### src/rtl/instr_fetch.sv
// Instruction fetch front end: drives the PC stream into a variable-latency instruction
// memory and buffers returned words in a prefetch queue that feeds the decoder.
module instr_fetch #(
    parameter int          DEPTH    = 4,
    parameter logic [31:0] RESET_PC = 32'h0
) (
    input  logic        clk,
    input  logic        rstN,
    output logic        imReqValid,
    output logic [31:0] imReqAddr,
    input  logic        imReqReady,
    input  logic        imRespValid,
    input  logic [31:0] imRespData,
    input  logic        redirectValid,
    input  logic [31:0] redirectAddr,
    output logic        instrValid,
    output logic [31:0] instr,
    output logic [31:0] instrPc,
    output logic [31:0] instrPcInc,
    input  logic        instrReady
);
    localparam int AW = $clog2(DEPTH);
    localparam int CW = AW + 1;
    localparam logic MODE_IDLE = 1'b0;
    localparam logic MODE_RUN  = 1'b1;
    localparam logic [CW:0]   DEPTH_W = (CW+1)'(DEPTH);
    localparam logic [CW-1:0] ONE_C   = 1;
    localparam logic [AW-1:0] ONE_P   = 1;

    logic          r_mode;
    logic [31:0]   r_fetchPc;
    logic [31:0]   r_qPc   [DEPTH];
    logic [31:0]   r_qWord [DEPTH];
    logic [31:0]   r_pend  [DEPTH];
    logic [AW-1:0] r_rdPtr, r_wrPtr, r_pendRd, r_pendWr;
    logic [CW-1:0] r_count, r_outst, r_drop;

    logic          w_accept, w_resp, w_push, w_pop;
    logic [CW:0]   w_inflight;
    logic          w_unused_addr_lo;

    // Credits: queued words plus in-flight requests never exceed the queue depth.
    assign w_inflight = {1'b0, r_count} + {1'b0, r_outst};
    assign imReqValid = (r_mode == MODE_RUN) && !redirectValid && (w_inflight < DEPTH_W);
    assign imReqAddr  = r_fetchPc;
    assign w_accept   = imReqValid && imReqReady;
    assign w_resp     = imRespValid && (r_outst != '0);
    assign w_push     = w_resp && (r_drop == '0) && !redirectValid;
    assign instrValid = (r_count != '0);
    assign w_pop      = instrValid && instrReady;

    assign instr      = r_qWord[r_rdPtr];
    assign instrPc    = r_qPc[r_rdPtr];
    assign instrPcInc = instrPc + 32'd4;

    assign w_unused_addr_lo = ^redirectAddr[1:0];

    always_ff @(posedge clk or negedge rstN) begin
        if (!rstN) begin
            r_mode    <= MODE_IDLE;
            r_fetchPc <= RESET_PC;
            r_rdPtr   <= '0;
            r_wrPtr   <= '0;
            r_pendRd  <= '0;
            r_pendWr  <= '0;
            r_count   <= '0;
            r_outst   <= '0;
            r_drop    <= '0;
        end else begin
            r_mode  <= MODE_RUN;
            r_outst <= r_outst + CW'(w_accept) - CW'(w_resp);
            if (w_resp)
                r_pendRd <= r_pendRd + ONE_P;
            if (w_accept)
                r_pendWr <= r_pendWr + ONE_P;
            if (redirectValid) begin
                // Everything still in flight belongs to the old stream and must be discarded.
                r_fetchPc <= {redirectAddr[31:2], 2'b00};
                r_drop    <= r_outst - CW'(w_resp);
                r_count   <= '0;
                r_rdPtr   <= '0;
                r_wrPtr   <= '0;
            end else begin
                if (w_accept)
                    r_fetchPc <= r_fetchPc + 32'd4;
                if (w_resp && (r_drop != '0))
                    r_drop <= r_drop - ONE_C;
                if (w_push)
                    r_wrPtr <= r_wrPtr + ONE_P;
                if (w_pop)
                    r_rdPtr <= r_rdPtr + ONE_P;
                r_count <= r_count + CW'(w_push) - CW'(w_pop);
            end
        end
    end

    always_ff @(posedge clk or negedge rstN) begin
        if (!rstN) begin
            for (int i = 0; i < DEPTH; i++) begin
                r_qPc[i]   <= '0;
                r_qWord[i] <= '0;
                r_pend[i]  <= '0;
            end
        end else begin
            if (w_accept)
                r_pend[r_pendWr] <= r_fetchPc;
            if (w_push) begin
                r_qPc[r_wrPtr]   <= r_pend[r_pendRd];
                r_qWord[r_wrPtr] <= imRespData;
            end
        end
    end

    a_resp_has_outstanding: assert property (@(posedge clk) disable iff (!rstN)
        imRespValid |-> (r_outst != '0));

endmodule
### config.mk
export PLATFORM = ihp-sg13g2
export DESIGN_NAME = instr_fetch
export DESIGN_NICKNAME = d
export VERILOG_FILES = /design/src/rtl/instr_fetch.sv
export SDC_FILE = /design/constraint.sdc
export NUM_CORES = 1
export LEC_CHECK = 0
export ABC_CLOCK_PERIOD_IN_PS = 1950
export BUFFER_PORTS_ARGS = -buffer_cell sg13g2_buf_2
export CAP_MARGIN = 5
export CORE_MARGIN = 20
export CORE_UTILIZATION = 60
export CTS_BUF_LIST = sg13g2_buf_8
export DETAILED_ROUTE_END_ITERATION = 10
export PLACE_DENSITY = 0.84
export RECOVER_POWER = 100
export SYNTH_ARGS = -nofsm -noshare
export SYNTH_HDL_FRONTEND = slang
export SYNTH_SLANG_ARGS = --single-unit
export TNS_END_PERCENT = 50
### constraint.sdc
create_clock -name clk -period 1.95 [get_ports clk]
set_clock_uncertainty 0.05 [all_clocks]
set_input_delay 0.0975 -clock clk [delete_from_list [all_inputs] [get_ports clk]]
set_output_delay 0.0975 -clock clk [all_outputs]
set_load 0.005 [all_outputs]
==> results list, run 1 <==
- The min-delay analysis places its worst path in the category in -> reg.
- Of all cell types, the one taking the most synthesized area is sg13g2_dfrbpq_1.
- Total of max-cap violations: 0
* Maximum buffer depth of the clock tree: 3
* Count of warnings emitted by yosys: 1
* PortBufs: 191
* Number of nets in the final layout: 1882
- Ratio of final minimum period to clock period: 105%
* Arrival time of data at the critical path endpoint: between 1.5 and 2 ns
* Count of antenna diodes in the layout: 0
* Run status: finished, violations left
* Floorplan die width: between 200 and 300 um
- For this run, the top clock speed supported by timing is 0.490 GHz.
* Global route overflow: 0
* Violated checks: setup timing
- Detailed placement finished with a half-perimeter wire length of approximately 49 mm.
- The number of antenna violations at the first check in global routing was 0.
- Number of clock sinks: about 420
- The area growth from synthesis to layout is 14.8%.
- The first global-routing pass estimated ~100 mm of wire.
* Crit path launch type: flip-flop
- Routability-driven placement finished with a final weighted congestion of 0.555.
* Post-layout power: 26000 uW
- The design received a total of 0 well taps at floorplan.
* Minimum hold slack: between 0.06 and 0.07 ns
- For this run, design rule violations remaining after detail routing come to 0.
- Entering global routing, the biggest net connects 9 pins.
- Detailed-route wire length: ~65 mm
* Clock period minus final worst setup slack: 2.04 ns
* WP data required: 1.80 ns
* Top area cells in the synthesized netlist: sg13g2_dfrbpq_1, sg13g2_mux2_1, sg13g2_mux4_1, sg13g2_buf_1, sg13g2_buf_2
- Average via count per standard cell: 6.81
* CTS tree: built
- At the pin with the least slew margin, the transition time is 0.401 ns.
* Area fraction of the dominant cell type after synthesis: 57.7%
- Clock-pin slew was measured on the worst setup and hold paths at 0.03 ns.
- After detailed routing, the average wire length per cell comes to 36.0 um.
- Number of H-tree levels: 3
- IR analysis of the VDD net gives a maximum drop of 10.2 mV.
* Dominant register cell in the synthesized netlist: sg13g2_dfrbpq_1
* Critical Path Fanout Max: 8
* P_leak: 1.40 uW
* Initial standard-cell utilization of the core: 61.2%
- STA classifies the critical path endpoint as a primary output.
* Setup repair after global routing missed its margin: true
- Row count: 63
- Post-synthesis register bit count: 416
- Final core utilization: 70.3%
- Latest clock arrival within the worst-skew pair: just over 0.3 ns
- Commonest non-fill, non-tap cell in the layout: sg13g2_dfrbpq_1
- Number of distinct library cells after synthesis: 37
- The first detailed-routing pass took 4 iterations.
- Number of DRC markers after the initial detailed-route iteration: 550
- The share of the Yosys chip area taken by registers is 57.7%.
- Cell count after synthesis: 1376
- Fin. max-slew vios: 0
- After synthesis, the mean cell area works out to 25.7 sq um.
- From bottom edge to top edge, the die measures between 200 and 300 um.
* Setup Crit Path Kind: reg -> out
- Final hold violation count: 0
- The total area inside the core boundary comes to 57700 sq um.
- In the final layout, the share of cells above drive strength 1 is between 10% and 20%.
- The via count of the first global-routing pass was 13500.
- I/O pin total: 200
- Clock tree synthesis selected as its root buffer the cell sg13g2_buf_8.
- Setup violations remaining at the end of the flow were counted as 19.
- The final route contains 12400 vias.
- Clock tree synthesis inserted a total of 61 buffers.
- Most frequent cells in the layout: sg13g2_dfrbpq_1, sg13g2_mux2_1, sg13g2_buf_1
- Global routing used 10.5% of the available tracks.
* Antenna-violating nets left: 0
- Dividing total power by cell area gives a power density of 641 nW/um^2.
- Netlist area before placement: 35300 sq um
- After layout, the worst setup slack is -0.0893 ns.
* Relative max-transition margin: 84.0%
* Die area: 79900 sq um
- Pins over their fanout limit: 0
==> cell type report <==
| type | count | area (sq um) |
|---|---|---|
| timing repair buffer | 528 | 5070 |
| clock buffer | 65 | 1530 |
| tie | 7 | 50.8 |
| inverter | 15 | 81.6 |
| multi-input combinational | 783 | 13500 |
| fill | 2249 | 17200 |
| sequential | 416 | 20400 |
==> metrics by stage <==
stage                     TNS [ns]  instance area (sq um)  std cells  worst slack (ns)
final                        -1.01                  40600       1814           -0.0893
after global routing         -3.65                  40600       1814            -0.230
after floorplan                  0                  35400       1381             0.328
after detailed placement         0                  37700       1655            0.0734
after CTS                   -0.771                  40600       1809           -0.0901
after global placement           0                  37700       1655             0.137
==> logic make-up (layout without fill, tap and decap cells) <==
kind of cell	count (synthesis)	in the layout	synth area share (%)
AND/OR/NAND/NOR	204	204	5.39
multiplexers	453	453	28.5
other	2	7	0.0411
buffers and inverters	175	608	4.29
XOR/XNOR	51	51	2.10
AO/OA/AOI/OAI	75	75	2.05
flip-flops	416	416	57.7
==> sequential cells by signal (all words and copies together), names as in the netlist <==
register   flops
r_rdPtr        2
r_qWord      128
r_wrPtr        2
r_count        3
r_outst        3
r_mode         1
r_pendWr       2
r_drop         3
imReqAddr     30
r_pendRd       2
r_pend       120
r_qPc        120
==> report_power, final <==
part           switching [uW]  internal [uW]
clock network            2060           2450
logic                    2360           3500
registers                 941          14700
==> Yosys cell counts (6+ instances only) <==
| library cell | n |
|---|---|
| sg13g2_and3_1 | 8 |
| sg13g2_mux2_1 | 361 |
| sg13g2_buf_2 | 57 |
| sg13g2_o21ai_1 | 49 |
| sg13g2_nor2b_1 | 12 |
| sg13g2_a22oi_1 | 7 |
| sg13g2_nand3_1 | 25 |
| sg13g2_a21oi_1 | 11 |
| sg13g2_xnor2_1 | 34 |
| sg13g2_nand2_1 | 61 |
| sg13g2_nand4_1 | 19 |
| sg13g2_nand2b_1 | 7 |
| sg13g2_dfrbpq_1 | 416 |
| sg13g2_nor2_1 | 23 |
| sg13g2_a21o_1 | 6 |
| sg13g2_and4_1 | 6 |
| sg13g2_and2_1 | 11 |
| sg13g2_inv_1 | 15 |
| sg13g2_buf_1 | 92 |
| sg13g2_buf_4 | 6 |
| sg13g2_mux4_1 | 92 |
| sg13g2_nor3_1 | 9 |
| sg13g2_xor2_1 | 17 |
==> worst paths after layout <==
| path | to | slack, ns | startpoint | cells past startpoint |
|---|---|---|---|---|
| setup / recovery | instrPcInc[31] | -0.09 | r_rdPtr[0] | 9 |
| max in group asynchronous | r_qPc[15] | 0.78 | rstN | 5 |
| hold / removal | r_count[2] | 0.06 | instrReady | 4 |
| setup reg to reg | imReqAddr[6] | 0.11 | r_count[1] | 10 |
| hold reg to reg | r_pend[53] | 0.24 | r_pend[53] | 2 |
| min in group asynchronous | r_pend[56] | 0.21 | rstN | 1 |
==> critical path: stages, from the launching register on <==
cell and delay (ns):
sg13g2_dfrbpq_2 0.21, sg13g2_buf_8 0.11, sg13g2_buf_16 0.08, sg13g2_mux4_1 0.22
sg13g2_and4_2 0.23, sg13g2_and4_1 0.18, sg13g2_and4_2 0.25, sg13g2_nand3_1 0.11
sg13g2_xnor2_1 0.11, sg13g2_buf_2 0.09
==> metal layers <==
| metal | global-route usage [%] | routed length, um |
|---|---|---|
| Metal2 | 25.4 | 34400 |
| Metal3 | 16.7 | 29000 |
| Metal5 | 0 | 0 |
| Metal4 | 0.650 | 1800 |
==> timing repair <==
action,4_1_cts,5_1_grt
resized for setup,27,10
hold buffers,64,0
setup buffers,25,5
setup endpoints to repair,40,36
pin swaps,16,8
endpoints found under the hold margin,159,0
Power figures use the tool's default switching activity.
==> run 2, diff against run 1 <==
--- a/config.mk
+++ b/config.mk
@@ -5,6 +5,7 @@
 export SDC_FILE = /design/constraint.sdc
 export NUM_CORES = 1
 export LEC_CHECK = 0
+export ABC_AREA = 1
 export ABC_CLOCK_PERIOD_IN_PS = 1950
 export BUFFER_PORTS_ARGS = -buffer_cell sg13g2_buf_2
 export CAP_MARGIN = 5
@@ -12,8 +13,8 @@
 export CORE_UTILIZATION = 60
 export CTS_BUF_LIST = sg13g2_buf_8
 export DETAILED_ROUTE_END_ITERATION = 10
-export PLACE_DENSITY = 0.84
-export RECOVER_POWER = 100
+export PLACE_DENSITY = 0.83
+export RECOVER_POWER = 50
 export SYNTH_ARGS = -nofsm -noshare
 export SYNTH_HDL_FRONTEND = slang
 export SYNTH_SLANG_ARGS = --single-unit
==> run 2 against run 1 <==
Effect of this change: the run still ends with setup timing unresolved; total power is 5.9% higher; setup slack worse by 0.73 ns; maximum frequency is 26% lower; global-route usage is 1.8 points higher; non-clock buffer count is 182 higher; first-iteration DRC count is 120% higher; synthesized cell count is 62% higher; critical endpoint is now instrPcInc[29]; largest cell class unchanged; largest power group unchanged; highest routed layer is now Metal5.
==> results list, run 2 <==
- The reg2reg setup slack is -0.32 ns (was 0.11 ns).
- Global Route Usage Sum: 12.3% (was 10.5%)
* Vert. Die Dim: 286 um (was 283 um)
* Fraction of layout cells with a size suffix above 1: 13.4% (was 16.6%)
- Metal3 wire length: 35.3 mm (was 29.0 mm)
* Achievable clock frequency: 0.361 GHz (was 0.490 GHz)
- P_leak: 1.34 uW (was 1.40 uW)
- Leading cell types by count after synthesis: sg13g2_nand2_1, sg13g2_dfrbpq_1, sg13g2_a21oi_1 (was sg13g2_dfrbpq_1, sg13g2_mux2_1, sg13g2_buf_1, sg13g2_mux4_1, sg13g2_nand2_1).
- Worst R2R End: imReqAddr[28] (was imReqAddr[6])
* Clock period minus final worst setup slack: 2.77 ns (was 2.04 ns)
- Post-synthesis register bit count: 416 (unchanged)
- Number of H-tree levels: 3 (unchanged)
- WP data required: 1.80 ns (about the same)
* Area fraction of the dominant cell type after synthesis: 56.3% (was 57.7%)
- The reg-to-reg startpoint is imReqAddr[3] (was r_count[1]).
- CP startpoint: r_rdPtr[0] (unchanged)
- The worst-margin pin slew was 0.381 ns (was 0.401 ns).
* Buffer cell driving the clock tree root: sg13g2_buf_8 (unchanged)
- Die area: 81600 sq um (was 79900 sq um)
* Antenna-violating nets left: 0 (unchanged)
- The starting density of the core was 61.0% (was 61.2%).
- The largest register by flop count is r_qWord (unchanged).
- Detail-routed net length per standard cell: 28.0 um (was 36.0 um)
* Number of nets in the final layout: 2874 (was 1882)
- The minimum setup slack in the final design is -0.823 ns (was -0.0893 ns).
* Pre-antenna DRT Iters: 5 (was 4)
* Number of distinct library cells after synthesis: 32 (was 37)
- Final setup violation count: 46 (was 19)
- The final hold violation count was 0 (unchanged).
- Routed wl Metal4: 3.73 mm (was 1.80 mm)
- Count of vias placed by the detailed router: 18000 (was 12400)
- The prevailing post-synth register cell is sg13g2_dfrbpq_1 (unchanged).
- Count of warnings emitted by yosys: 1 (unchanged)
- The first-pass GRT wire length came to 122 mm (was 99.9 mm).
* Relative max-transition margin: 84.8% (was 84.0%)
* Critical path's slowest cell: sg13g2_nand4_1 (was sg13g2_and4_2)
- The area growth from synthesis to final layout was 18.0% (was 14.8%).
* FF+latch area: 20400 sq um (about the same)
* Detailed-route wire length: 78.6 mm (was 65.2 mm)
- The most common cell after layout, fill and taps aside is sg13g2_nand2_1 (was sg13g2_dfrbpq_1).
- The capture point of the critical path is instrPcInc[29] (was instrPcInc[31]).
* Number of clock sinks: 416 (unchanged)
* Post-detailed-placement half-perimeter wirelength: 58.3 mm (was 48.6 mm)
* I/O pin total: 200 (unchanged)
* Critical Path Fanout Max: 8 (unchanged)
* Detailed-route DRC error count: 0 (unchanged)
* Number of global-route vias before repair: 17900 (was 13500)
- Maximum buffer depth of the clock tree: 3 (unchanged)
* Number of DRC markers after the initial detailed-route iteration: 1199 (was 550)
- Average instance area after synthesis: 16.2 sq um (was 25.7 sq um)
* Count of antenna diodes in the layout: 0 (unchanged)
- Part of the Yosys area used for sequential elements: 56.3% (was 57.7%)
* Endpoint kind of the worst setup timing path: primary output (unchanged)
* Final-layout setup total negative slack: -13.62 ns (was -1.01 ns)
- The final design utilization is 72.0% (was 70.3%).
- Area after detailed placement: 39800 sq um (was 37700 sq um)
- Path class of the lowest-slack min-delay path: in -> reg (unchanged)
* Violated checks: setup timing (unchanged)
- The logic depth of the worst register-to-register path was 20 (was 10).
- CTS tree: built (unchanged)
- The overall power after layout was 27600 uW (was 26000 uW).
- Pin count of the biggest net entering global routing: 9 (unchanged)
* Routability Congestion: 0.549 (was 0.555)
- The number of buffers created by CTS was 61 (unchanged).
- Global route overflow: 0 (unchanged)
* Most common cell in the synthesized netlist: sg13g2_nand2_1 (was sg13g2_dfrbpq_1)
* Largest register FFs: 128 (unchanged)
* Latest clock arrival within the worst-skew pair: 0.31 ns (about the same)
* Pins over their fanout limit: 0 (unchanged)
* Ratio of final minimum period to clock period: 142% (was 105%)
- Synth area leader: sg13g2_dfrbpq_1 (unchanged)
- Row count: 64 (was 63)
- Post-route cell area: 42700 sq um (was 40600 sq um)
- Most frequent cells in the layout: sg13g2_nand2_1, sg13g2_buf_1, sg13g2_dfrbpq_1 (was sg13g2_dfrbpq_1, sg13g2_mux2_1, sg13g2_buf_1)
- Crit path launch type: flip-flop (unchanged)
* Total of max-cap violations: 0 (unchanged)
- The highest ir drop seen on vdd came to 13.7 mV (was 10.2 mV).
* Clock-pin slew on the worst setup and hold paths: 0.03 ns (about the same)
- Multi-input logic area: 13500 sq um (about the same)
- Fin. max-slew vios: 0 (unchanged)
* Critical path cell sequence: buf_8, inv_8, nand2_2, buf_1, nand3_1, nand2_2, nor2_2, nand4_1, nor3_2, nand4_1, nor3_2, nand4_1, nor3_2, nand4_1, nor3_2, buf_8, buf_1, nand2_2, xnor2_1, buf_2 (was buf_8, buf_16, mux4_1, and4_2, and4_1, and4_2, nand3_1, xnor2_1, buf_2)
- Average via count per standard cell: 6.41 (was 6.81)
- Largest registers in the final layout: r_qWord x128, r_pend x120, r_qPc x120 (unchanged).
* # fillers: 2559 (was 2249)
- PortBufs: 191 (unchanged)
* Top area cells in the synthesized netlist: sg13g2_dfrbpq_1, sg13g2_nand2_1, sg13g2_a21oi_1, sg13g2_o21ai_1, sg13g2_mux2_1 (was sg13g2_dfrbpq_1, sg13g2_mux2_1, sg13g2_mux4_1, sg13g2_buf_1, sg13g2_buf_2)
- Floorplan die width: 286 um (was 283 um)
- Arrival time of data at the critical path endpoint: 2.63 ns (was 1.89 ns)
* Setup repair after global routing missed its margin: true (unchanged)
- The synthesized netlist cell count came to 2234 (was 1376).
- Longest individual stage delay on the worst path: 0.20 ns (was 0.25 ns)
- Netlist area before placement: 36200 sq um (was 35300 sq um)
- The ratio of total power to cell area came to 645 nW/um^2 (was 641 nW/um^2).
- The tap cell count was 0 (unchanged).
- Run status: finished, violations left (unchanged)
* WL Metal2: 39.5 mm (was 34.4 mm)
- Setup Crit Path Kind: reg -> out (unchanged)
- Number of antenna violations at the first check in global routing: 0 (unchanged)
- The core footprint was 59300 sq um (was 57700 sq um).
-- run 2: changes by cell type in the layout (fill, tap and decap cells not counted), sizes merged, moves of 15 or more --
cell | before | now
inv | 15 | 159
mux4 | 92 | 0
mux2 | 361 | 79
a21oi | 11 | 279
o21ai | 49 | 253
nand2 | 62 | 448
nand3 | 25 | 40
buf | 529 | 712
a22oi | 7 | 92
nor2 | 24 | 148
nand2b | 7 | 24
-- run 2: layout make-up --
class / count / share of cell area [%]
multi-input cells: 1449 / 31.5
clock buffers: 65 / 3.59
tie cells: 7 / 0.119
repair buffers: 710 / 14.9
flip-flops and latches: 416 / 47.7
inverters: 159 / 2.14
-- run 2: what timing repair did --
| item | in CTS | in global routing |
|---|---|---|
| hold buffers | 63 | 0 |
| gates resized for setup | 30 | 46 |
| setup endpoints to repair | 51 | 152 |
| hold endpoints to repair | 159 | 0 |
| setup buffers | 44 | 27 |
| pin swaps | 6 | 23 |
-- run 2: cell families (layout without fill, tap and decap cells) --
| kind of cell | Yosys count | in the layout | share of synthesized area [%] |
|---|---|---|---|
| AO/OA/AOI/OAI | 626 | 626 | 16.2 |
| XOR/XNOR | 36 | 36 | 1.44 |
| buffers and inverters | 367 | 934 | 6.88 |
| flip-flops | 416 | 416 | 56.3 |
| multiplexers | 79 | 79 | 3.96 |
| other | 2 | 7 | 0.0401 |
| AND/OR/NAND/NOR | 708 | 708 | 15.2 |
-- run 2: power by group --
group | switching (uW) | internal, uW | total, uW
Combinational | 4370 | 2930 | 7300
Sequential | 894 | 14800 | 15700
Clock | 2080 | 2450 | 4530
-- run 2: worst min path at each step --
stage,from,end,slack (ns),cells past startpoint
after floorplan,rstN,imReqAddr[10],0.14,0
after global placement,r_pend[104],r_pend[104],0.23,2
after detailed placement,r_qWord[34],r_qWord[34],0.23,2
after CTS,imRespValid,r_drop[0],0.03,4
after global routing,imRespValid,r_drop[0],0.05,4
final,imRespValid,r_drop[0],0.06,4
-- run 2: stage by stage --
step | cells | setup slack, ns | hold slack (ns)
CTS | 2813 | -0.817 | 0.0303
global placement | 2648 | -0.313 | 0.227
floorplan | 2239 | -0.289 | 0.145
finish | 2806 | -0.823 | 0.0641
global route | 2806 | -1.06 | 0.0519
detailed placement | 2648 | -0.524 | 0.231
-- run 2: critical path, delay by kind of cell, from the launching register on --
family	cells	cell delay, ns
simple gates	13	1.52
buf+inv	6	0.52
flops	1	0.19
xor+xnor	1	0.10
-- run 2: metal layers --
| layer | vias up | share of wire [%] | global-route usage, % |
|---|---|---|---|
| Metal4 | 4 | 4.8 | 0.403 |
| Metal5 | - | 0.0064 | 0 |
| Metal3 | 656 | 45 | 19.6 |
| Metal2 | 8476 | 50 | 30.2 |
| Metal1 | 8864 | - | - |
==> run 3, diff against run 2 <==
--- a/config.mk
+++ b/config.mk
@@ -5,7 +5,6 @@
 export SDC_FILE = /design/constraint.sdc
 export NUM_CORES = 1
 export LEC_CHECK = 0
-export ABC_AREA = 1
 export ABC_CLOCK_PERIOD_IN_PS = 1950
 export BUFFER_PORTS_ARGS = -buffer_cell sg13g2_buf_2
 export CAP_MARGIN = 5
@@ -13,9 +12,9 @@
 export CORE_UTILIZATION = 60
 export CTS_BUF_LIST = sg13g2_buf_8
 export DETAILED_ROUTE_END_ITERATION = 10
-export PLACE_DENSITY = 0.83
+export PLACE_DENSITY = 0.84
 export RECOVER_POWER = 50
 export SYNTH_ARGS = -nofsm -noshare
 export SYNTH_HDL_FRONTEND = slang
 export SYNTH_SLANG_ARGS = --single-unit
-export TNS_END_PERCENT = 50
+export TNS_END_PERCENT = 20
==> run 3 against run 2 <==
Effect of this change: critical path depth down 11; cell count shrank 36%; highest routed layer unchanged; clock power about the same; setup slack better by 0.68 ns; the flow still finishes with violations (setup timing); sequential power is essentially flat; hold slack better by 0.0012 ns; largest power group unchanged; largest cell class unchanged.
==> results list, run 3 (synthesis results as in run 1) <==
- Post-place setup slack: 0.0734 ns (was -0.524 ns)
- Number of nets in the final layout: 1872 (was 2874)
- Portion of total power attributed to sequential cells: 60.2% (was 57.1%)
- Global-route wire length before repair: 99.6 mm (was 122 mm)
- The worst-case clock buffer depth was 3 (unchanged).
* Internal power component: 20600 uW (was 20200 uW)
* Filler-free cell count of the finished design: 1804 (was 2806)
- The Metal2 usage came to 25.3% (was 30.2%).
- Global Route Usage Sum: 10.4% (was 12.3%)
* Run status: finished, violations left (unchanged)
- Instance count after placement with tap cells included: 1655 (was 2648)
* Pre-antenna DRT Iters: 4 (was 5)
- The TritonCTS sink count was 416 (unchanged).
- The overall power after layout was 26000 uW (was 27600 uW).
- GRT Max-Usage Layer: Metal2 (unchanged)
- Largest registers in the final layout: r_qWord x128, r_pend x120, r_qPc x120 (unchanged).
* Arrival time of data at the critical path endpoint: 1.95 ns (was 2.63 ns)
* Std-Cell Core Area: 57700 sq um (was 59300 sq um)
- The register clock-pin slew on the reported worst setup and hold paths is 0.03 ns (about the same).
* Ratio of final minimum period to clock period: 108% (was 142%)
* Largest register FFs: 128 (unchanged)
- Achievable clock frequency: 0.477 GHz (was 0.361 GHz)
- Endpoint kind of the worst setup timing path: primary output (unchanged)
- The area after detailed placement is 37700 sq um (was 39800 sq um).
- Detailed-route DRC error count: 0 (unchanged)
- Buffer cell driving the clock tree root: sg13g2_buf_8 (unchanged)
- The endpoint of the worst register-to-register path is imReqAddr[6] (was imReqAddr[28]).
- Combinational cell fraction of total power: 22.4% (was 26.5%)
- The worst-margin pin slew is 0.402 ns (was 0.381 ns).
- The clock tree from TritonCTS is built (unchanged).
* Post-detailed-placement half-perimeter wirelength: 48.6 mm (was 58.3 mm)
- The number of max-fanout violations in the final report was 0 (unchanged).
* FF-to-FF setup slack: 0.11 ns (was -0.32 ns)
- Reg-to-reg startpoint: r_count[1] (was imReqAddr[3])
- Floorplan die width: 283 um (was 286 um)
- The clock period minus final worst setup slack is 2.10 ns (was 2.77 ns).
* Grt Metal3 use: 16.7% (was 19.6%)
* CP startpoint: r_rdPtr[0] (unchanged)
- Most frequent cells in the layout: sg13g2_dfrbpq_1, sg13g2_mux2_1, sg13g2_buf_1 (was sg13g2_nand2_1, sg13g2_buf_1, sg13g2_dfrbpq_1).
- The average detailed-routed wire length per instance was 36.0 um (was 28.0 um).
- The number of inserted diodes is 0 (unchanged).
- The startpoint type of the worst setup path was a flip-flop (unchanged).
* Row count: 63 (was 64)
- The largest net degree at the start of global routing is 9 (unchanged).
- The clock power share was 17.3% (was 16.4%).
- The number of placed I/O pins was 200 (unchanged).
* Vert. Die Dim: 283 um (was 286 um)
- Register containing the most flip-flops in the final layout: r_qWord (unchanged)
- Number of DRC markers after the initial detailed-route iteration: 579 (was 1199)
- The capture point of the critical path is instrPcInc[30] (was instrPcInc[29]).
* Power density normalized to cell area: 642 nW/um^2 (was 645 nW/um^2)
- The setup violation total in the final timing report came to 18 (was 46).
- Number of H-tree levels: 3 (unchanged)
* Final worst-path setup slack: -0.148 ns (was -0.823 ns)
- P_sw: 5340 uW (was 7340 uW)
* Tap cell count: 0 (unchanged)
- The logic depth of the worst register-to-register path came to 10 (was 20).
- The highest ir drop seen on vdd came to 10.3 mV (was 13.7 mV).
* P_leak: 1.41 uW (was 1.34 uW)
- Violated checks: setup timing (unchanged)
- Count of vias placed by the detailed router: 12300 (was 18000)
- WP data required: 1.80 ns (about the same)
* Die area: 79900 sq um (was 81600 sq um)
* Average via count per standard cell: 6.83 (was 6.41)
- The final count of pins violating max slew came to 0 (unchanged).
- Number of global-route vias before repair: 13500 (was 17900)
- The critical path class is reg -> out (unchanged).
* Final hold violation count: 0 (unchanged)
* Setup repair after global routing missed its margin: true (unchanged)
- Net switching fraction of the power: 20.6% (was 26.6%)
* TritonCTS buffer count: 61 (unchanged)
* Global route overflow: 0 (unchanged)
- PortBufs: 191 (unchanged)
- The number of antenna violations at the first check in global routing was 0 (unchanged).
- The starting density of the core came to 61.2% (was 61.0%).
* Critical Path Fanout Max: 8 (unchanged)
- The number of routed nets with antenna violations is 0 (unchanged).
- Total of max-cap violations: 0 (unchanged)
* Routability Congestion: 0.555 (was 0.549)
- Minimum hold slack: 0.0654 ns (was 0.0641 ns)
* Commonest non-fill, non-tap cell in the layout: sg13g2_dfrbpq_1 (was sg13g2_nand2_1)
* Post-route cell area: 40500 sq um (was 42700 sq um)
- The overall routed net length came to 65.0 mm (was 78.6 mm).
- Global routing usage on Metal4: 0.644% (was 0.403%)
- Latest clock arrival within the worst-skew pair: 0.31 ns (about the same)
- The worst slew slack as a fraction of its limit is 84.0% (was 84.8%).
* Fraction of layout cells with a size suffix above 1: 16.6% (was 13.4%)
- Area grow syn2layout: 14.5% (was 18.0%)
- The path category of the worst min-delay check is in -> reg (unchanged).
[run 3: layout make-up]
cell class	count	area (sq um)
tie cells	7	50.8
inverters	15	81.6
multi-input cells	783	13500
clock buffers	65	1530
flip-flops and latches	416	20400
repair buffers	518	4960
fillers	2252	17300
[run 3: metal layers]
metal | part of all wire (%) | wire, um
Metal2 | 53 | 34400
Metal3 | 45 | 29000
Metal4 | 2.5 | 1630
Metal5 | 0.0015 | 1
[run 3: worst min path at each step]
stage | start | to | slack, ns | cells past startpoint
3_5_place_dp | redirectAddr[15] | imReqAddr[15] | 0.22 | 3
6_report | instrReady | r_count[2] | 0.07 | 4
4_1_cts | rstN | r_pend[56] | 0.04 | 1
2_1_floorplan | rstN | imReqAddr[10] | 0.14 | 0
3_3_place_gp | redirectAddr[16] | imReqAddr[16] | 0.21 | 3
5_1_grt | instrReady | r_count[2] | 0.06 | 4
[run 3: power groups by stage]
stage	Sequential, uW	Clock (uW)	Combinational, uW
finish	15700	4510	5830
global route	15800	4800	6250
CTS	15600	4510	5840
detailed placement	15800	0	5700
global placement	15700	0	5550
floorplan	15300	0	4090
[run 3: per-stage QoR]
step           util [%]  TNS [ns]
5_1_grt            70.1     -3.76
3_3_place_gp       65.3         0
3_5_place_dp       65.3         0
4_1_cts            70.0    -0.876
2_1_floorplan         -         0
6_report           70.1     -1.39
[run 3: repair_timing]
action | 4_1_cts | 5_1_grt
gates resized for setup | 16 | 15
hold buffers | 64 | 0
setup endpoints to repair | 40 | 34
pin swaps | 10 | 9
setup buffers | 13 | 7
hold endpoints to repair | 159 | 0
[run 3: critical path, stage by stage (launching register included)]
cell,delay (ns)
sg13g2_dfrbpq_2,0.21
sg13g2_buf_8,0.11
sg13g2_buf_1,0.27
sg13g2_mux4_1,0.32
sg13g2_and2_1,0.15
sg13g2_and4_2,0.22
sg13g2_buf_2,0.11
sg13g2_nand2_1,0.06
sg13g2_xnor2_1,0.10
sg13g2_buf_2,0.09
